**src/rtl/yif_fetch_queue.sv**
```systemverilog
// ---------------------------------------------------------------------------
// yif_fetch_queue
//   Instruction prefetch queue between fetch (yIF/yPC) and decode (yID).
//   Holds up to DEPTH {PC, instruction} pairs so fetch can keep running while
//   decode stalls. A redirect (flush) discards every entry. When the queue
//   is empty, decode sees a NOP and a zero PC.
//
// Ports
//   clk        rising-edge clock
//   rst_n      synchronous active-low reset
//   flush      redirect: drop all entries at this edge
//   in_valid   fetch offers {in_pc, in_ins}
//   in_ready   queue has room (depends on state only)
//   in_pc      PC of offered instruction
//   in_ins     offered instruction word
//   out_valid  head entry valid
//   out_ready  decode consumes head at this edge
//   out_pc     PC of head entry (0 when empty)
//   out_ins    head instruction (NOP when empty)
//   count      number of entries currently held
// ---------------------------------------------------------------------------
module yif_fetch_queue #(
  parameter int unsigned     DEPTH = 4,
  parameter int unsigned     XLEN  = 32,
  parameter logic [XLEN-1:0] NOP   = 32'h00000013
) (
  input  logic                       clk,
  input  logic                       rst_n,
  input  logic                       flush,
  input  logic                       in_valid,
  output logic                       in_ready,
  input  logic [XLEN-1:0]            in_pc,
  input  logic [XLEN-1:0]            in_ins,
  output logic                       out_valid,
  input  logic                       out_ready,
  output logic [XLEN-1:0]            out_pc,
  output logic [XLEN-1:0]            out_ins,
  output logic [$clog2(DEPTH):0]     count
);

  localparam int unsigned AW = $clog2(DEPTH);
  localparam int unsigned CW = AW + 1;
  localparam logic [CW-1:0] FULL = CW'(DEPTH);

  // Storage is never reset: nothing in it is visible while count is zero.
  logic [XLEN-1:0] pc_mem  [DEPTH];
  logic [XLEN-1:0] ins_mem [DEPTH];

  logic [AW-1:0] rd_ptr_q, rd_ptr_d;
  logic [AW-1:0] wr_ptr_q, wr_ptr_d;
  logic [CW-1:0] count_q,  count_d;

  logic push;
  logic pop;

  // Handshake status comes purely from the occupancy register, so in_ready
  // never combinationally depends on decode's out_ready.
  assign in_ready  = (count_q != FULL);
  assign out_valid = (count_q != '0);

  assign push = in_valid  & in_ready  & ~flush;
  assign pop  = out_valid & out_ready & ~flush;

  // Next-state for pointers and occupancy. A redirect zeroes everything and
  // swallows any push/pop offered in the same cycle.
  always_comb begin
    rd_ptr_d = rd_ptr_q;
    wr_ptr_d = wr_ptr_q;
    count_d  = count_q;
    if (flush) begin
      rd_ptr_d = '0;
      wr_ptr_d = '0;
      count_d  = '0;
    end else begin
      if (push) begin
        wr_ptr_d = wr_ptr_q + AW'(1);
      end
      if (pop) begin
        rd_ptr_d = rd_ptr_q + AW'(1);
      end
      // Simultaneous push and pop leave occupancy unchanged.
      if (push && !pop) begin
        count_d = count_q + CW'(1);
      end else if (pop && !push) begin
        count_d = count_q - CW'(1);
      end
    end
  end

  always_ff @(posedge clk) begin
    if (!rst_n) begin
      rd_ptr_q <= '0;
      wr_ptr_q <= '0;
      count_q  <= '0;
    end else begin
      rd_ptr_q <= rd_ptr_d;
      wr_ptr_q <= wr_ptr_d;
      count_q  <= count_d;
    end
  end

  // Entry write; gated by rst_n only so reset cleanly dominates a push.
  always_ff @(posedge clk) begin
    if (rst_n && push) begin
      pc_mem[wr_ptr_q]  <= in_pc;
      ins_mem[wr_ptr_q] <= in_ins;
    end
  end

  // Show-ahead head: decode sees the oldest entry directly, no read latency.
  assign out_pc  = out_valid ? pc_mem[rd_ptr_q]  : '0;
  assign out_ins = out_valid ? ins_mem[rd_ptr_q] : NOP;
  assign count   = count_q;

endmodule

```
**config.mk**
```make
export PLATFORM = asap7
export DESIGN_NAME = yif_fetch_queue
export DESIGN_NICKNAME = d
export VERILOG_FILES = /design/src/rtl/yif_fetch_queue.sv
export SDC_FILE = /design/constraint.sdc
export NUM_CORES = 1
export LEC_CHECK = 0
export BUFFER_PORTS_ARGS = -buffer_cell BUFx2_ASAP7_75t_R
export CAP_MARGIN = 10
export CORE_ASPECT_RATIO = 1.2
export CORE_UTILIZATION = 60
export CORNER = TC
export DETAILED_ROUTE_END_ITERATION = 10
export HOLD_SLACK_MARGIN = 10.0
export PLACE_DENSITY = 0.87
export SYNTH_ARGS = -nofsm -noshare
export SYNTH_HDL_FRONTEND = slang
export SYNTH_SLANG_ARGS = --single-unit
export TNS_END_PERCENT = 30
```
**constraint.sdc**
```tcl
# times in ps, capacitances in fF
create_clock -name clk -period 380 [get_ports clk]
set_input_delay 95 -clock clk [delete_from_list [all_inputs] [get_ports clk]]
set_output_delay 95 -clock clk [all_outputs]
set_load 1 [all_outputs]
```
==> results of run 1 <==
power by group:
group / total [mW] / switching, mW / internal, mW / leakage [nW]
clock: 0.622 / 0.288 / 0.334 / 9.10
sequential: 1.07 / 0.0774 / 0.988 / 59.6
combinational: 0.354 / 0.151 / 0.203 / 139
sequential cells by signal (all words and copies together) (netlist names), named ones only:
signal    flops
pc_mem      128
rd_ptr_q      2
wr_ptr_q      2
ins_mem     128
count         3
placed cells by master, fill, tap and decap left out, types with 5 or more instances in the layout:
| cell | count |
|---|---|
| DFFHQNx1 | 262 |
| INVx1 | 198 |
| OA21x2 | 191 |
| BUFx2 | 141 |
| OA211x2 | 129 |
| AO21x1 | 129 |
| NAND2x1 | 123 |
| OR4x1 | 66 |
| AND5x1 | 64 |
| OR5x1 | 64 |
| AOI21x1 | 64 |
| BUFx3 | 41 |
| BUFx8 | 28 |
| BUFx6f | 20 |
| NAND2x2 | 9 |
| BUFx12f | 9 |
| AND2x2 | 7 |
| OR3x1 | 6 |
| AND3x1 | 5 |
| BUFx16f | 5 |
synth_stat cells (3+ instances only):
| master | n | area share (%) |
|---|---|---|
| NAND2x1 | 132 | 6.1 |
| AND3x1 | 6 | 0.28 |
| OR3x1 | 6 | 0.28 |
| AND5x1 | 64 | 4.0 |
| BUFx2 | 162 | 6.3 |
| OR4x1 | 66 | 3.6 |
| AO21x1 | 129 | 6.0 |
| DFFHQNx1 | 265 | 41 |
| OA21x2 | 191 | 10 |
| AND4x1 | 3 | 0.16 |
| OA211x2 | 129 | 8.0 |
| AND2x2 | 7 | 0.33 |
| INVx1 | 202 | 4.7 |
| OR5x1 | 64 | 4.0 |
| AOI21x1 | 64 | 4.0 |
| BUFx3 | 4 | 0.19 |
worst max-delay path, cell delays in order (launching register included):
cell and delay [ps]:
DFFHQNx3 83, BUFx12f 30, BUFx10 32, NAND2x1 14
OA211x2 28, OA21x2 23, BUFx2 20
final timing paths:
path / slack (ps) / cells past startpoint / to / start
worst min-delay path: 17 / 2 / pc_mem[0][18]$_DFFE_PP_ / in_pc[18]
worst min register to register: 65 / 2 / pc_mem[2][18]$_DFFE_PP_ / pc_mem[2][18]$_DFFE_PP_
worst max-delay path: -49 / 6 / out_pc[12] / register
worst max register to register: -25 / 6 / ins_mem[2][31]$_DFFE_PP_ / count[1]$_SDFFE_PP0P_
cell type report:
| class | count | share of cell area, % |
|---|---|---|
| Multi-Input combinational cell | 871 | 43.3 |
| Tap cell | 142 | 1.98 |
| Timing Repair Buffer | 201 | 9.83 |
| Clock buffer | 55 | 3.41 |
| Clock inverter | 1 | 0.154 |
| Sequential cell | 265 | 37.0 |
| Inverter | 203 | 4.30 |
what timing repair did:
item | CTS | global route
gates cloned | 3 | 6
hold buffers | 0 | 0
pin swaps | 3 | 15
hold endpoints to repair | 0 | 0
setup buffers | 9 | 0
endpoints found under the setup margin | 65 | 77
resized for setup | 34 | 37
metrics by stage:
| step | hold WS, ps | worst slack, ps | TNS (ps) | total power, mW | std cells |
|---|---|---|---|---|---|
| after global routing | 11.0 | -57.8 | -3411 | 2.09 | 1738 |
| after floorplan | 63.6 | 76.1 | 0 | 1.38 | 1505 |
| final | 16.5 | -49.4 | -3048 | 2.04 | 1738 |
| after CTS | 16.0 | -46.2 | -2557 | 2.03 | 1732 |
| after global placement | 64.9 | 38.1 | 0 | 1.43 | 1664 |
| after detailed placement | 64.9 | 38.1 | 0 | 1.43 | 1664 |
per-layer routing:
metal	track usage [%]	up-vias	routed length (um)	share of wire [%]
M1	-	5487	-	-
M2	29.2	7904	1410	32
M3	28.9	1252	2290	51
M4	2.86	154	605	14
M5	2.65	0	137	3.1
M6	0	0	0	0
M7	0	-	0	0
cells by family (layout without fill, tap and decap cells):
| group | Yosys count | count (layout) | share of synthesized area [%] |
|---|---|---|---|
| DFF | 265 | 265 | 41.0 |
| xor gates and xnor gates | 2 | 2 | 0.170 |
| and+or+nand+nor | 351 | 351 | 18.9 |
| buffers and inverters | 369 | 460 | 11.2 |
| AOI/OAI and AO/OA | 518 | 518 | 28.7 |
==> results.py, run 1 <==
metrics = {
    "global_routing": {
        "grt_max_degree": 103,
        "grt_pass1_vias": 13600,
        "grt.overflow.total": 0,
        "grt_pass1_wl_um": 6780,
        "track_usage_pct": 13.2,
    },
    "power": {
        "p_leak_nw": 208,
        "vdd_ir_drop_max_mv": 4.62,
        "power_density_mw_per_mm2": 9770,
    },
    "route": {
        "route.detailed.drc": 0,
        "vias_per_cell": 8.51,
        "wire_per_inst_um": 2.55,
        "drt_iter0_markers": 399,
        "routed-via-count": 14800,
        "drt_wl_total_um": 4440,
        "drtPass1Iterations": 4,
        "ant_nets": 0,
    },
    "cts": {
        "clock_latency_ps": 103,
        "clk_pin_slew_ps": 16,
        "clock_sinks": 265,
        "cts-buffers-inserted": 31,
        "ctsLongestPathBuffers": 3,
        "cts_tree": "built",
        "cts_root_buf": "BUFx4",
        "htreeDepth": 1,
    },
    "sta": {
        "period_minus_slack_ps": 429,
        "setup_viol": 82,
        "fin_crit_sh_pct": 113,
        "clock_skew_ps": 8.80,
        "tightestPinTransition_ps": 267,
        "finalHoldViolCount": 0,
        "fin_ws_ps": -49.4,
        "rsz0062_at_grt": "true",
        "fmax_mhz": 2330,
        "worst_slew_margin_rel_pct": 16.5,
        "slew_viol_final": 0,
    },
    "die": {
        "start_util_pct": 61.0,
        "chipHeight_um": 21.4,
        "io_pins": 138,
        "die_area_um2": 389,
        "rows": 71,
        "die_x_um": 18.2,
        "core_area_um2": 308,
    },
    "worst_setup_path": {
        "worstPathMaxFanout": 22,
        "endpoint_kind": "output port",
        "worstSetupPathType": "register to output port",
        "cp_data_required_time_ps": 285,
        "arrival_ps": 334,
        "startpoint_type": "register",
    },
    "flow_run": {
        "maxCapViolCount": 0,
    },
    "synthesis": {
        "synthArstFlopShare_pct": 0,
        "ys_ff_latch": 265,
        "synthesis.instances": 1505,
        "synth-main-ff-cell": "DFFHQNx1",
        "netlist_area_um2": 188,
        "yosysWarnings": 1,
        "synth_nets": 1574,
        "yosysSeqAreaShare_pct": 41.0,
        "avgSynthCellArea_um2": 0.125,
        "synth.distinct_cells": 24,
    },
    "placed_design": {
        "io_buffers": 137,
        "place_area_um2": 196,
        "dp_hpwl_um": 2500,
        "place_congestion": 0.560,
    },
    "cells_and_area": {
        "fin_util_pct": 67.7,
        "drive_gt1_share_pct": 38.0,
        "nFillCells": 1511,
        "stdcell_area_um2": 209,
        "seqCellArea_um2": 77.3,
        "num_antenna_cells": 0,
        "multiInputGateArea_um2": 90.5,
        "final_net_count": 1642,
        "area_growth_pct": 11.0,
    },
    "outcome": {
        "run_status": "complete, but fails checks",
        "violations": "setup timing",
    },
    "min_path": {
        "worst_hold_path_type": "input pin to register",
    },
}
(Power assumes the default switching activity.)
==> run 2, diff against run 1 <==
- ABC_AREA: unset -> 1
- REMOVE_ABC_BUFFERS: unset -> 1
- SETUP_SLACK_MARGIN: unset -> 2.0
==> results.py, run 2 <==
metrics = {
    "outcome": {
        "run_status": "complete, but fails checks",
        "violations": "setup timing",
    },
    "global_routing": {
        "grt_max_degree": 167,
        "grt_pass1_vias": 14600,
        "track_usage_pct": 13.5,
        "grt_pass1_wl_um": 7380,
        "grt.overflow.total": 0,
    },
    "cells_and_area": {
        "num_antenna_cells": 0,
        "final_cell_mix": "AO21x1 (501), NAND2x1 (265), DFFHQNx1 (262)",
        "stdcell_area_um2": 216,
        "area_growth_pct": 8.11,
        "fin_util_pct": 66.0,
        "nFillCells": 1666,
        "multiInputGateArea_um2": 106,
        "fin_cells": 1862,
        "drive_gt1_share_pct": 15.6,
        "final_net_count": 1767,
        "mostFrequentLayoutCell": "AO21x1",
        "seqCellArea_um2": 77.3,
    },
    "worst_setup_path": {
        "path_delay_family": "flip-flops",
        "r2r_slack_ps": 10,
        "cp.buffers_inverters": 3,
        "endpoint_kind": "output port",
        "crit_chain": "INVx6, BUFx12f, AO21x1, AO21x1, AOI21x1, BUFx3",
        "worstPathMaxFanout": 27,
        "arrival_ps": 334,
        "worstSetupPathType": "register to output port",
        "crit_top_cell": "AO21x1",
        "slowest_stage": "DFFHQNx3",
        "cp_data_required_time_ps": 285,
        "startpoint_type": "register",
        "worst_path_largest_cell_delay_ps": 81,
    },
    "synthesis": {
        "synth_comb_area_leader": "compound AO/OA/AOI/OAI gates",
        "synth_most_common_cell": "AO21x1",
        "ys_top_cells_by_area": "DFFHQNx1 (39%), AO21x1 (22%), OR4x1 (13%), NAND2x1 (12%), BUFx2 (6.7%)",
        "ys_ff_latch": 265,
        "synth_top_area_share_pct": 38.6,
        "synth-xor-area-share_pct": 0.0801,
        "netlist_area_um2": 200,
        "synth_compound_area_share_pct": 27.0,
        "synth.distinct_cells": 18,
        "synthTopCellsByCount": "AO21x1 (501), DFFHQNx1 (265), NAND2x1 (265)",
        "yosysSeqAreaShare_pct": 38.6,
        "synth-main-ff-cell": "DFFHQNx1",
        "synthesis.instances": 1667,
        "synth_fa_ha_area_share_pct": 0,
        "synth-simple-area-share_pct": 25.8,
        "synthArstFlopShare_pct": 0,
        "avgSynthCellArea_um2": 0.120,
        "yosys.area.top_type": "DFFHQNx1",
        "yosysWarnings": 1,
    },
    "power": {
        "p_clk_share_pct": 28.5,
        "power_density_mw_per_mm2": 10400,
        "sw_frac_of_total_pct": 26.3,
        "p_sw_mw": 0.589,
        "intPower_mw": 1.65,
        "p_total_mw": 2.24,
        "vdd_ir_drop_max_mv": 5.52,
        "p_leak_nw": 193,
        "p_seq_share_pct": 50.6,
        "p_comb_share_pct": 20.8,
    },
    "sta": {
        "rsz0062_at_grt": "true",
        "worst_slew_margin_rel_pct": 16.9,
        "setup_viol": 65,
        "finalHoldViolCount": 0,
        "slew_viol_final": 0,
        "whs_ps": 32.1,
        "fmax_mhz": 2330,
        "fin_ws_ps": -49.0,
        "clock_skew_ps": 9.24,
        "setup_tns_ps": -2700,
        "fin_crit_sh_pct": 113,
        "tightestPinTransition_ps": 266,
        "period_minus_slack_ps": 429,
    },
    "die": {
        "die_area_um2": 411,
        "io_pins": 138,
        "chipHeight_um": 22.0,
        "die_x_um": 18.7,
        "start_util_pct": 61.0,
        "core_area_um2": 328,
        "rows": 73,
    },
    "cts": {
        "clock_latency_ps": 103,
        "cts_root_buf": "BUFx4",
        "ctsLongestPathBuffers": 3,
        "cts-buffers-inserted": 31,
        "cts_tree": "built",
        "htreeDepth": 1,
        "clk_pin_slew_ps": 16,
        "clock_sinks": 265,
    },
    "placed_design": {
        "place_area_um2": 206,
        "dp.cells": 1804,
        "dp_hpwl_um": 2610,
        "place_congestion": 0.563,
        "dp_slack_ps": 48.1,
        "io_buffers": 137,
    },
    "flow_run": {
        "maxCapViolCount": 0,
    },
    "route": {
        "drt_iter0_markers": 550,
        "drtPass1Iterations": 4,
        "routed-via-count": 15900,
        "vias_per_cell": 8.54,
        "ant_nets": 0,
        "route.detailed.drc": 0,
        "drt_wl_total_um": 4720,
        "wire_per_inst_um": 2.54,
    },
    "min_path": {
        "worst_hold_path_type": "input pin to register",
    },
}
## run 2: area by class of cell
| type | instances | share of cell area [%] |
|---|---|---|
| inverters | 84 | 1.81 |
| well taps | 146 | 1.97 |
| multi-input cells | 1135 | 48.9 |
| flip-flops and latches | 265 | 35.7 |
| clock buffers | 51 | 3.39 |
| repair buffers | 181 | 8.15 |
## run 2: metal layers
metal,track usage (%),vias up,routed length [um]
M3,28.5,1423,2390
M2,31.7,8408,1510
M1,-,5921,-
M5,2.54,0,128
M6,0,0,0
M4,2.70,143,702
M7,0,-,0
## run 2: path summary, 6_finish.rpt
| path | start | to | cells after the start |
|---|---|---|---|
| worst max register to register | count[1]$_SDFFE_PP0P_ | pc_mem[0][18]$_DFFE_PP_ | 7 |
| worst min-delay path | in_ins[23] | ins_mem[2][23]$_DFFE_PP_ | 4 |
| worst min register to register | pc_mem[3][12]$_DFFE_PP_ | pc_mem[3][12]$_DFFE_PP_ | 2 |
| worst max-delay path | register | out_ins[11] | 6 |
## run 2: cell families (layout without fill, tap and decap cells)
| kind of cell | after synthesis | in the layout |
|---|---|---|
| simple gates | 543 | 543 |
| xor+xnor | 1 | 1 |
| flops | 265 | 265 |
| compound gates | 591 | 591 |
| buf+inv | 267 | 316 |
## run 2: power groups by stage
stage | clock network, mW | logic (mW) | registers [mW]
after global placement | 0 | 0.452 | 1.16
after global routing | 0.666 | 0.486 | 1.14
final | 0.640 | 0.466 | 1.14
after detailed placement | 0 | 0.457 | 1.16
after floorplan | 0 | 0.395 | 1.15
after CTS | 0.638 | 0.463 | 1.13
## run 2: worst min-delay path: stages
cell and delay (ps):
BUFx2 15, INVx1 13, OR4x1 19, NAND2x1 7
## run 2: what timing repair did
item | 4_1_cts | 5_1_grt
setup endpoints to repair | 65 | 66
resized for setup | 48 | 19
cloned | 3 | 0
pin swaps | 13 | 10
hold buffers | 0 | 0
endpoints found under the hold margin | 0 | 0
setup buffers | 3 | 1
==> run 3, diff against run 2 <==
- CORE_UTILIZATION: 60 -> 57
- PLACE_DENSITY: 0.87 -> 0.84
==> results.py, run 3 (same netlist as run 2, synthesis figures left out) <==
metrics = {
    "route": {
        "ant_nets": 0,
        "wire_per_inst_um": 2.63,
        "vias_per_cell": 8.53,
        "drtPass1Iterations": 5,
        "route.detailed.drc": 0,
        "routed-via-count": 16100,
        "drt_iter0_markers": 590,
        "drt_wl_total_um": 4960,
    },
    "sta": {
        "whs_ps": 32.0,
        "worst_slew_margin_rel_pct": 10.9,
        "fmax_mhz": 2320,
        "clock_skew_ps": 7.27,
        "setup_viol": 65,
        "setup_tns_ps": -2720,
        "finalHoldViolCount": 0,
        "period_minus_slack_ps": 430,
        "fin_crit_sh_pct": 113,
        "tightestPinTransition_ps": 285,
        "rsz0062_at_grt": "true",
        "fin_ws_ps": -50.3,
        "slew_viol_final": 0,
    },
    "cells_and_area": {
        "num_antenna_cells": 0,
        "fin_util_pct": 63.7,
        "stdcell_area_um2": 220,
        "drive_gt1_share_pct": 16.6,
        "fin_cells": 1887,
        "nFillCells": 1817,
        "final_net_count": 1782,
        "multiInputGateArea_um2": 106,
        "mostFrequentLayoutCell": "AO21x1",
        "seqCellArea_um2": 77.3,
        "area_growth_pct": 10.1,
        "final_cell_mix": "AO21x1 (501), NAND2x1 (265), DFFHQNx1 (262)",
    },
    "die": {
        "core_area_um2": 346,
        "start_util_pct": 57.9,
        "io_pins": 138,
        "die_x_um": 19.1,
        "rows": 75,
        "die_area_um2": 430,
        "chipHeight_um": 22.5,
    },
    "cts": {
        "clk_pin_slew_ps": 16,
        "cts_root_buf": "BUFx4",
        "cts-buffers-inserted": 31,
        "ctsLongestPathBuffers": 3,
        "clock_sinks": 265,
        "cts_hold_buffers": 0,
        "clock_latency_ps": 104,
        "htreeDepth": 1,
        "cts_tree": "built",
    },
    "power": {
        "power_density_mw_per_mm2": 10400,
        "vdd_ir_drop_max_mv": 3.84,
        "p_leak_nw": 203,
        "p_total_mw": 2.29,
    },
    "placed_design": {
        "io_buffers": 137,
        "place_area_um2": 206,
        "dp_slack_ps": 39.7,
        "place_congestion": 0.544,
        "dp.cells": 1807,
        "dp_hpwl_um": 2580,
    },
    "worst_setup_path": {
        "slowest_stage": "DFFHQNx3",
        "cp_data_required_time_ps": 285,
        "worstPathMaxFanout": 8,
        "path_delay_family": "buffers and inverters",
        "cp.buffers_inverters": 4,
        "startpoint_type": "register",
        "worst_path_largest_cell_delay_ps": 74,
        "crit_top_cell": "AO21x1",
        "endpoint_kind": "output port",
        "arrival_ps": 335,
        "worstSetupPathType": "register to output port",
        "crit_chain": "BUFx6f, BUFx12f, BUFx16f, AO21x1, AO21x1, AOI21x1, BUFx3",
    },
    "global_routing": {
        "grt_pass1_wl_um": 7660,
        "grt_util_m3_pct": 28.4,
        "use_m2_pct": 31.5,
        "track_usage_pct": 13.6,
        "grt_max_degree": 152,
        "top_usage_layer": "M2",
        "m4_usage_pct": 2.96,
        "grt.overflow.total": 0,
        "grt_pass1_vias": 14700,
    },
    "outcome": {
        "run_status": "complete, but fails checks",
        "violations": "setup timing",
    },
    "min_path": {
        "worst_hold_path_type": "input pin to register",
    },
    "flow_run": {
        "maxCapViolCount": 0,
    },
}
## run 3: cell count changes in the layout (fill, tap and decap cells not counted), sizes merged
cell  before  now
BUF      232  251
INV       84   86
## run 3: power by group
| part | internal [mW] | switching [mW] | leakage [nW] |
|---|---|---|---|
| Clock | 0.387 | 0.299 | 10.5 |
| Sequential | 1.06 | 0.0756 | 59.4 |
| Combinational | 0.242 | 0.225 | 133 |
| Total | 1.69 | 0.600 | 203 |
## run 3: worst paths after layout
check / from / to / cells after the start / slack, ps
worst max-delay path: register / out_ins[18] / 7 / -50
worst max register to register: count[1]$_SDFFE_PP0P_ / ins_mem[2][15]$_DFFE_PP_ / 7 / 6
worst min-delay path: in_ins[0] / ins_mem[1][0]$_DFFE_PP_ / 4 / 32
worst min register to register: pc_mem[3][12]$_DFFE_PP_ / pc_mem[3][12]$_DFFE_PP_ / 2 / 64
## run 3: per-layer routing
| metal | wire length (um) | vias up |
|---|---|---|
| M1 | - | 5957 |
| M2 | 1640 | 8616 |
| M3 | 2490 | 1378 |
| M4 | 693 | 152 |
| M5 | 139 | 0 |
| M6 | 0 | 0 |
| M7 | 0 | - |
## run 3: cell type report
type                       instances  share of cell area, %
clock buffer                      57                   3.69
timing repair inverter             2                 0.0860
inverter                          84                   1.77
sequential                       265                   35.1
multi-input combinational       1135                   48.1
tap                              150                   1.99
timing repair buffer             194                   9.31
## run 3: repair_timing
| action | CTS | global route |
|---|---|---|
| setup endpoints to repair | 66 | 65 |
| setup buffers | 9 | 2 |
| cloned | 11 | 1 |
| pin swaps | 17 | 8 |
| gates resized for setup | 70 | 34 |
## run 3: worst register-to-register path, stage delays in order, from the launching register on
cell,delay (ps)
DFFHQNx1,63
NAND2x2,20
BUFx3,25
OAI21x1,20
NOR2x1,26
BUFx24,41
AO21x1,149
NAND2x1,15
